## config.mk

```make
export PLATFORM = asap7
export DESIGN_NAME = aim_instruction_encoder_flat
export DESIGN_NICKNAME = d
export VERILOG_FILES = /design/src/rtl/aim_isa_pkg.sv /design/src/rtl/aim_instruction_encoder_if.sv /design/src/rtl/aim_instruction_encoder_fifo.sv /design/src/rtl/aim_instruction_encoder.sv /design/src/flat_wrapper.sv
export SDC_FILE = /design/constraint.sdc
export NUM_CORES = 1
export LEC_CHECK = 0
export ABC_AREA = 1
export BUFFER_PORTS_ARGS = -buffer_cell BUFx4_ASAP7_75t_R
export CORE_UTILIZATION = 30
export CORNER = BC
export CTS_BUF_LIST = BUFx4_ASAP7_75t_R BUFx8_ASAP7_75t_R
export DETAILED_ROUTE_END_ITERATION = 16
export SETUP_SLACK_MARGIN = 30.0
export SYNTH_ARGS = -nofsm -noshare
export SYNTH_HDL_FRONTEND = slang
export SYNTH_SLANG_ARGS = --single-unit
export TNS_END_PERCENT = 50
```

## constraint.sdc

```tcl
# times in ps, capacitances in fF
create_clock -name clk -period 470 [get_ports clk]
set_input_delay 94 -clock clk [delete_from_list [all_inputs] [get_ports clk]]
set_output_delay 94 -clock clk [all_outputs]
set_load 3 [all_outputs]
```

## src/rtl/aim_isa_pkg.sv

```systemverilog
// AIM instruction-set constants shared by the encoder and decoder:
// class nibbles, request-class encoding and instruction field positions.
package aim_isa_pkg;

  localparam logic [3:0] CLS_AI   = 4'h1;
  localparam logic [3:0] CLS_GFX  = 4'h2;
  localparam logic [3:0] CLS_CUST = 4'hF;

  typedef enum logic [1:0] {
    RC_AI   = 2'b00,
    RC_GFX  = 2'b01,
    RC_CUST = 2'b10,
    RC_RSVD = 2'b11
  } req_class_e;

  localparam int CLS_MSB  = 31;
  localparam int CLS_LSB  = 28;
  localparam int TYPE_MSB = 27;
  localparam int TYPE_LSB = 24;
  localparam int DST_MSB  = 23;
  localparam int DST_LSB  = 16;
  localparam int SRC_MSB  = 15;
  localparam int SRC_LSB  = 8;
  localparam int IMM_MSB  = 7;
  localparam int IMM_LSB  = 0;
  localparam int RAW_MSB  = 27;
  localparam int RAW_LSB  = 0;
  localparam int OPC_MSB  = 31;
  localparam int OPC_LSB  = 26;

endpackage

```

## src/rtl/aim_instruction_encoder_if.sv

```systemverilog
// Request and instruction-stream channels of the AIM instruction encoder.
interface aim_instruction_encoder_if;
  logic        req_valid;
  logic        req_ready;
  logic [1:0]  req_class;
  logic [3:0]  req_type;
  logic [7:0]  req_dst;
  logic [7:0]  req_src;
  logic [7:0]  req_imm;
  logic [27:0] req_raw;
  logic        out_valid;
  logic        out_ready;
  logic [31:0] out_instr;

  modport master (
    output req_valid, req_class, req_type, req_dst, req_src, req_imm, req_raw, out_ready,
    input  req_ready, out_valid, out_instr
  );

  modport slave (
    input  req_valid, req_class, req_type, req_dst, req_src, req_imm, req_raw, out_ready,
    output req_ready, out_valid, out_instr
  );
endinterface

```

## src/rtl/aim_instruction_encoder_fifo.sv

```systemverilog
// First-word-fall-through synchronous FIFO; the read port holds the last
// popped word while empty so the output never shows stale storage.
module aim_sync_fifo #(
  parameter int WIDTH = 32,
  parameter int DEPTH = 4
) (
  input  logic                     clk,
  input  logic                     rst,
  input  logic                     flush_i,
  input  logic                     push_i,
  input  logic [WIDTH-1:0]         wdata_i,
  input  logic                     pop_i,
  output logic [WIDTH-1:0]         rdata_o,
  output logic [$clog2(DEPTH):0]   level_o,
  output logic                     full_o,
  output logic                     empty_o
);
  localparam int AW = $clog2(DEPTH);

  logic [WIDTH-1:0] mem_q [DEPTH];
  logic [AW:0]      wr_q, wr_d, rd_q, rd_d;
  logic [WIDTH-1:0] last_q;
  logic             push_ok, pop_ok;

  // Pointers carry one extra wrap bit to tell full from empty.
  assign empty_o = (wr_q == rd_q);
  assign full_o  = (wr_q[AW] != rd_q[AW]) && (wr_q[AW-1:0] == rd_q[AW-1:0]);
  assign level_o = wr_q - rd_q;
  assign push_ok = push_i && !full_o && !flush_i;
  assign pop_ok  = pop_i && !empty_o;
  assign rdata_o = empty_o ? last_q : mem_q[rd_q[AW-1:0]];

  always_comb begin
    wr_d = wr_q;
    rd_d = rd_q;
    if (flush_i) begin
      wr_d = '0;
      rd_d = '0;
    end else begin
      if (push_ok) wr_d = wr_q + 1'b1;
      if (pop_ok)  rd_d = rd_q + 1'b1;
    end
  end

  always_ff @(posedge clk or posedge rst) begin
    if (rst) begin
      wr_q   <= '0;
      rd_q   <= '0;
      last_q <= '0;
    end else begin
      wr_q <= wr_d;
      rd_q <= rd_d;
      if (pop_ok) last_q <= mem_q[rd_q[AW-1:0]];
    end
  end

  always_ff @(posedge clk) begin
    if (push_ok) mem_q[wr_q[AW-1:0]] <= wdata_i;
  end
endmodule

```

## src/rtl/aim_instruction_encoder.sv

```systemverilog
// Packs decoded-form requests into 32-bit AIM words, buffers them in a FWFT
// FIFO and streams them out; reserved-class requests are counted and flagged.
module aim_instruction_encoder
  import aim_isa_pkg::*;
#(
  parameter int DEPTH = 4,
  parameter int CNT_W = 16
) (
  input  logic                   clk,
  input  logic                   rst,
  input  logic                   flush,
  aim_instruction_encoder_if.slave bus,
  output logic                   err_pulse,
  output logic [CNT_W-1:0]       issued_count,
  output logic [CNT_W-1:0]       rejected_count,
  output logic [$clog2(DEPTH):0] fifo_level
);
  function automatic logic [CNT_W-1:0] sat_inc(input logic [CNT_W-1:0] v);
    return (&v) ? v : v + 1'b1;
  endfunction

  req_class_e       cls;
  logic             full, empty;
  logic             accept, reject, push, pop;
  logic [31:0]      word;
  logic             err_q, err_d;
  logic [CNT_W-1:0] iss_q, iss_d, rej_q, rej_d;

  assign cls           = req_class_e'(bus.req_class);
  assign bus.req_ready = !full;
  assign accept        = bus.req_valid && !full;
  assign reject        = accept && (cls == RC_RSVD);
  assign push          = accept && !reject;
  assign bus.out_valid = !empty;
  assign pop           = !empty && bus.out_ready;

  always_comb begin
    word = '0;
    case (cls)
      RC_AI, RC_GFX: begin
        word[CLS_MSB:CLS_LSB]   = (cls == RC_AI) ? CLS_AI : CLS_GFX;
        word[TYPE_MSB:TYPE_LSB] = bus.req_type;
        word[DST_MSB:DST_LSB]   = bus.req_dst;
        word[SRC_MSB:SRC_LSB]   = bus.req_src;
        word[IMM_MSB:IMM_LSB]   = bus.req_imm;
      end
      RC_CUST: begin
        word[CLS_MSB:CLS_LSB] = CLS_CUST;
        word[RAW_MSB:RAW_LSB] = bus.req_raw;
      end
      default: word = '0;
    endcase
  end

  always_comb begin
    err_d = reject;
    iss_d = pop    ? sat_inc(iss_q) : iss_q;
    rej_d = reject ? sat_inc(rej_q) : rej_q;
  end

  always_ff @(posedge clk or posedge rst) begin
    if (rst) begin
      err_q <= 1'b0;
      iss_q <= '0;
      rej_q <= '0;
    end else begin
      err_q <= err_d;
      iss_q <= iss_d;
      rej_q <= rej_d;
    end
  end

  assign err_pulse      = err_q;
  assign issued_count   = iss_q;
  assign rejected_count = rej_q;

  aim_sync_fifo #(
    .WIDTH(32),
    .DEPTH(DEPTH)
  ) u_fifo (
    .clk    (clk),
    .rst    (rst),
    .flush_i(flush),
    .push_i (push),
    .wdata_i(word),
    .pop_i  (pop),
    .rdata_o(bus.out_instr),
    .level_o(fifo_level),
    .full_o (full),
    .empty_o(empty)
  );
endmodule
```

## src/flat_wrapper.sv

```systemverilog
// flat-port wrapper written by rule: the top's interface ports become plain ports
module aim_instruction_encoder_flat import aim_isa_pkg::*;
#(
  parameter int DEPTH = 4,
  parameter int CNT_W = 16
)
  (clk, rst, flush, err_pulse, issued_count, rejected_count, fifo_level, bus_req_valid, bus_req_class, bus_req_type, bus_req_dst, bus_req_src, bus_req_imm, bus_req_raw, bus_out_ready, bus_req_ready, bus_out_valid, bus_out_instr);
  aim_instruction_encoder_if bus_i ();
  input  logic clk;
  input  logic rst;
  input  logic flush;
  output logic err_pulse;
  output logic [CNT_W-1:0] issued_count;
  output logic [CNT_W-1:0] rejected_count;
  output logic [$clog2(DEPTH):0] fifo_level;
  input wire logic [$bits(bus_i.req_valid)-1:0] bus_req_valid;
  input wire logic [$bits(bus_i.req_class)-1:0] bus_req_class;
  input wire logic [$bits(bus_i.req_type)-1:0] bus_req_type;
  input wire logic [$bits(bus_i.req_dst)-1:0] bus_req_dst;
  input wire logic [$bits(bus_i.req_src)-1:0] bus_req_src;
  input wire logic [$bits(bus_i.req_imm)-1:0] bus_req_imm;
  input wire logic [$bits(bus_i.req_raw)-1:0] bus_req_raw;
  input wire logic [$bits(bus_i.out_ready)-1:0] bus_out_ready;
  output wire logic [$bits(bus_i.req_ready)-1:0] bus_req_ready;
  output wire logic [$bits(bus_i.out_valid)-1:0] bus_out_valid;
  output wire logic [$bits(bus_i.out_instr)-1:0] bus_out_instr;
  assign bus_i.req_valid = bus_req_valid;
  assign bus_i.req_class = bus_req_class;
  assign bus_i.req_type = bus_req_type;
  assign bus_i.req_dst = bus_req_dst;
  assign bus_i.req_src = bus_req_src;
  assign bus_i.req_imm = bus_req_imm;
  assign bus_i.req_raw = bus_req_raw;
  assign bus_i.out_ready = bus_out_ready;
  assign bus_req_ready = bus_i.req_ready;
  assign bus_out_valid = bus_i.out_valid;
  assign bus_out_instr = bus_i.out_instr;
  aim_instruction_encoder #(.DEPTH(DEPTH), .CNT_W(CNT_W)) u_core (.clk(clk), .rst(rst), .flush(flush), .bus(bus_i), .err_pulse(err_pulse), .issued_count(issued_count), .rejected_count(rejected_count), .fifo_level(fifo_level));
endmodule
```

==> metrics.json <==
{
  "layout.area.seq_um2": 62.69,
  "synthTopCellsByCount": "291 x OAI21x1, 184 x INVx1, 135 x NOR2x1",
  "power.density_nw_per_um2": 13760,
  "die_area_um2": 622.0,
  "crit_path_end": "bus_out_instr[25]",
  "wirelength_m2_um": 1445,
  "worst_pin_slew_ps": 245.2,
  "drc_errors": 0,
  "synthArstFlopShare": 0.3608,
  "multi_input_area_um2": 80.20,
  "p_int_mw": 1.501,
  "clkLatencyLatePin_ps": 51,
  "combinational_fraction_of_design_power": 0.438,
  "grt_pass1_wl_um": 5229,
  "unrepaired_setup_endpoints_after_global_routing": "false",
  "core_box_area_um2": 519.3,
  "static-leakage-power_nw": 95.46,
  "post-cts-setup-buffer-count": 0,
  "initial_drt_pass_iterations": 3,
  "synth_sequential_area_ratio": 0.3971,
  "cts-resized-gates": 0,
  "post_synth_main_area_contributors": "DFFHQNx1 23%, OAI21x1 21%, DFFASRHQNx1 17%",
  "wl_m4_um": 235,
  "cts_tree": "done",
  "r2r.worst_path.cells": 7,
  "cpMaxStageDelayCell": "DFFASRHQNx1",
  "finClkSkew_ps": 3.712,
  "grt_start_max_net_pins": 71,
  "critical_path_arrival_ps": 315,
  "gate_count_of_the_mapped_netlist": 1196,
  "setup-tns-final_ps": 0,
  "ys.warnings.count": 1,
  "path_class": "flop to primary output",
  "power.share.sequential": 0.387,
  "cts.path.max_buffers": 2,
  "dominantRegCellSynth": "DFFHQNx1",
  "post_synth_num_cell_types": 30,
  "timing.critical_path.to_type": "primary output",
  "netSwitchingFraction": 0.3902,
  "synth_top_area_frac": 0.2290,
  "placement_rows": 84,
  "ff2ff_setup_slack_ps": 157,
  "max_clock_freq_mhz": 2447,
  "grt.total_usage": 0.06719,
  "avgSynthCellArea_um2": 0.1320,
  "netSwitchingPower_uw": 960.5,
  "worst_setup_sp_type": "flop",
  "critical_path.max_stage_delay_ps": 69,
  "final_total_pwr_mw": 2.462,
  "slew_viol_final": 0,
  "clock_tree.root_cell": "BUFx8",
  "crit-reg2reg-capture": "u_core.u_fifo.mem_q[1][7]",
  "worst_slack_after_detailed_placement_ps": 109.0,
  "drt_iter0_drc": 168,
  "clock_power_share": 0.175,
  "area_growth_syn_to_layout_pct": 13.31,
  "cts_max_level": 4,
  "vias": 10560,
  "hold_violations": 0,
  "crit_required_ps": 376,
  "insertedDiodeCount": 0,
  "io_port_bufs": 132,
  "grt_overflow": 0,
  "timing.final.crit_period_ps": 408.7,
  "detail_route.wl_per_cell_um": 2.224,
  "drv.max_cap_violation_count": 0,
  "layout.filler_cells": 2372,
  "tightest_slew_margin_relative_to_the_limit": 0.2339,
  "postSynthRegisterBits": 194,
  "inserted_clock_buffers": 17,
  "effective_utilization_at_floorplan": 0.3040,
  "cts_hold_repair.buffers": 0,
  "chipHeight_um": 24.94,
  "count_of_antenna_violating_nets_left_after_detailed_routing": 0,
  "synthMostInstantiatedCell": "OAI21x1",
  "nets": 1416,
  "timing.hold.worst.class": "flop to flop",
  "post-synth-top-area-cell": "DFFHQNx1",
  "cts_sinks": 194,
  "pin_count": 133,
  "cts.reportedPaths.clkPinSlew_ps": 15,
  "crit_path_cell_trace": "XOR2x2, NOR2x2, NAND2x2, BUFx6f, NOR2x1, AO21x1, BUFx4",
  "reg2reg_from": "u_core.u_fifo.rd_q[1]",
  "report.final.setup_viol": 0,
  "final.period_utilization": 0.8695,
  "result_of_the_run": "completed",
  "post_route_cells_drive_above_1_share": 0.1700,
  "final_critical_path_setup_slack_ps": 61.32,
  "post-dp-hpwl_um": 2408,
  "vdd_drop_max_v": 0.003795,
  "synth_area_um2": 157.9,
  "viasPerCell": 6.890,
  "wirelength_um": 3409,
  "globalplace.congestion": 0.5384,
  "worstSetupStartpoint": "u_core.u_fifo.wr_q[0]",
  "crit_path_max_fanout": 35,
  "die_w_um": 24.94,
  "dr_wl_m3_um": 1633,
  "vias_in_the_first_global_route": 9538
}
[placed cells by master, fill, tap and decap left out]
cell type / count
DFFASRHQNx1: 70
DFFHQNx1: 124
BUFx4: 133
BUFx8: 18
XOR2x2: 23
OR3x1: 1
BUFx3: 16
INVx3: 3
AND2x2: 9
AOI22x1: 28
FAx1: 1
BUFx6f: 2
NOR2x1: 135
NAND3x1: 13
NOR3x1: 5
INVx1: 183
INVx6: 2
TIEHIx1: 70
NAND2x2: 6
XNOR2x2: 6
NOR2x2: 3
AO22x1: 31
OR5x1: 1
XNOR2x1: 1
INVx2: 7
OR4x1: 1
AND3x1: 3
AO21x1: 126
OR2x2: 1
CKINVDCx5p33: 2
AOI21x1: 11
OAI21x1: 291
INVx5: 1
NAND2x1: 38
[registers in the layout, summed over array words and instances, names as in the netlist]
signal and flops:
u_core.err_pulse 1, u_core.issued_count 16, u_core.rejected_count 16, u_core.u_fifo.last_q 31, u_core.u_fifo.mem_q 124, u_core.u_fifo.rd_q 3, u_core.u_fifo.wr_q 3
[through the flow]
stage / util / hold slack, ps / cells / cell area, um2
after global routing: 0.3445 / 42.55 / 1533 / 178.9
after CTS: 0.3445 / 41.21 / 1533 / 178.9
after floorplan: - / 38.64 / 1265 / 160.9
final: 0.3445 / 40.98 / 1533 / 178.9
after global placement: 0.3354 / 40.58 / 1501 / 174.1
after detailed placement: 0.3354 / 40.89 / 1501 / 174.1
[cells by family (layout without fill, tap and decap cells)]
group | after synthesis | in the layout | share of synthesized area
simple gates | 216 | 216 | 0.1309
buf+inv | 267 | 367 | 0.09531
other cells | 1 | 70 | 0.0002771
fa+ha+maj | 1 | 1 | 0.001293
xor+xnor | 30 | 30 | 0.03057
flops | 194 | 194 | 0.3971
compound gates | 487 | 487 | 0.3446
[worst min-delay path by stage]
stage	depth (start not counted)	end	start	slack (ps)
finish	3	u_core.u_fifo.mem_q[2][3]	u_core.u_fifo.mem_q[2][3]	41
global route	3	u_core.u_fifo.mem_q[2][24]	u_core.u_fifo.mem_q[2][24]	43
CTS	3	u_core.u_fifo.mem_q[2][17]	u_core.u_fifo.mem_q[2][17]	41
detailed placement	3	u_core.u_fifo.mem_q[2][17]	u_core.u_fifo.mem_q[2][17]	41
global placement	3	u_core.u_fifo.mem_q[2][19]	u_core.u_fifo.mem_q[2][19]	41
floorplan	1	u_core.rejected_count[15]	u_core.rejected_count[15]	39
[cell type report]
| cell class | count | share of cell area |
|---|---|---|
| Tie cell | 70 | 0.01712 |
| Clock inverter | 13 | 0.008314 |
| Multi-Input combinational cell | 734 | 0.4484 |
| Sequential cell | 194 | 0.3505 |
| Clock buffer | 19 | 0.01818 |
| Tap cell | 168 | 0.02739 |
| Inverter | 185 | 0.04540 |
| Timing Repair Buffer | 150 | 0.08477 |
[routing by layer]
| layer | GRT usage | share of wire | vias to the layer above |
|---|---|---|---|
| M6 | 0 | 0 | 0 |
| M1 | - | - | 4143 |
| M2 | 0.1615 | 0.42 | 5944 |
| M3 | 0.1321 | 0.48 | 399 |
| M5 | 0.01821 | 0.028 | 0 |
| M4 | 0.01577 | 0.069 | 77 |
| M7 | 0 | 0 | - |
[power groups by stage]
stage / combinational [mW] / sequential, mW / clock [mW]
2_1_floorplan: 0.863 / 0.960 / 0
3_3_place_gp: 1.08 / 0.973 / 0
3_5_place_dp: 1.09 / 0.973 / 0
4_1_cts: 1.09 / 0.954 / 0.438
5_1_grt: 1.14 / 0.963 / 0.457
6_report: 1.08 / 0.953 / 0.430
[critical path: cells and delay by family, from the launching register on]
kind	cells	cell delay (ps)
buf+inv	2	57
flops	1	69
simple gates	3	66
xor+xnor	1	40
compound gates	1	17
Power figures use the tool's default switching activity.
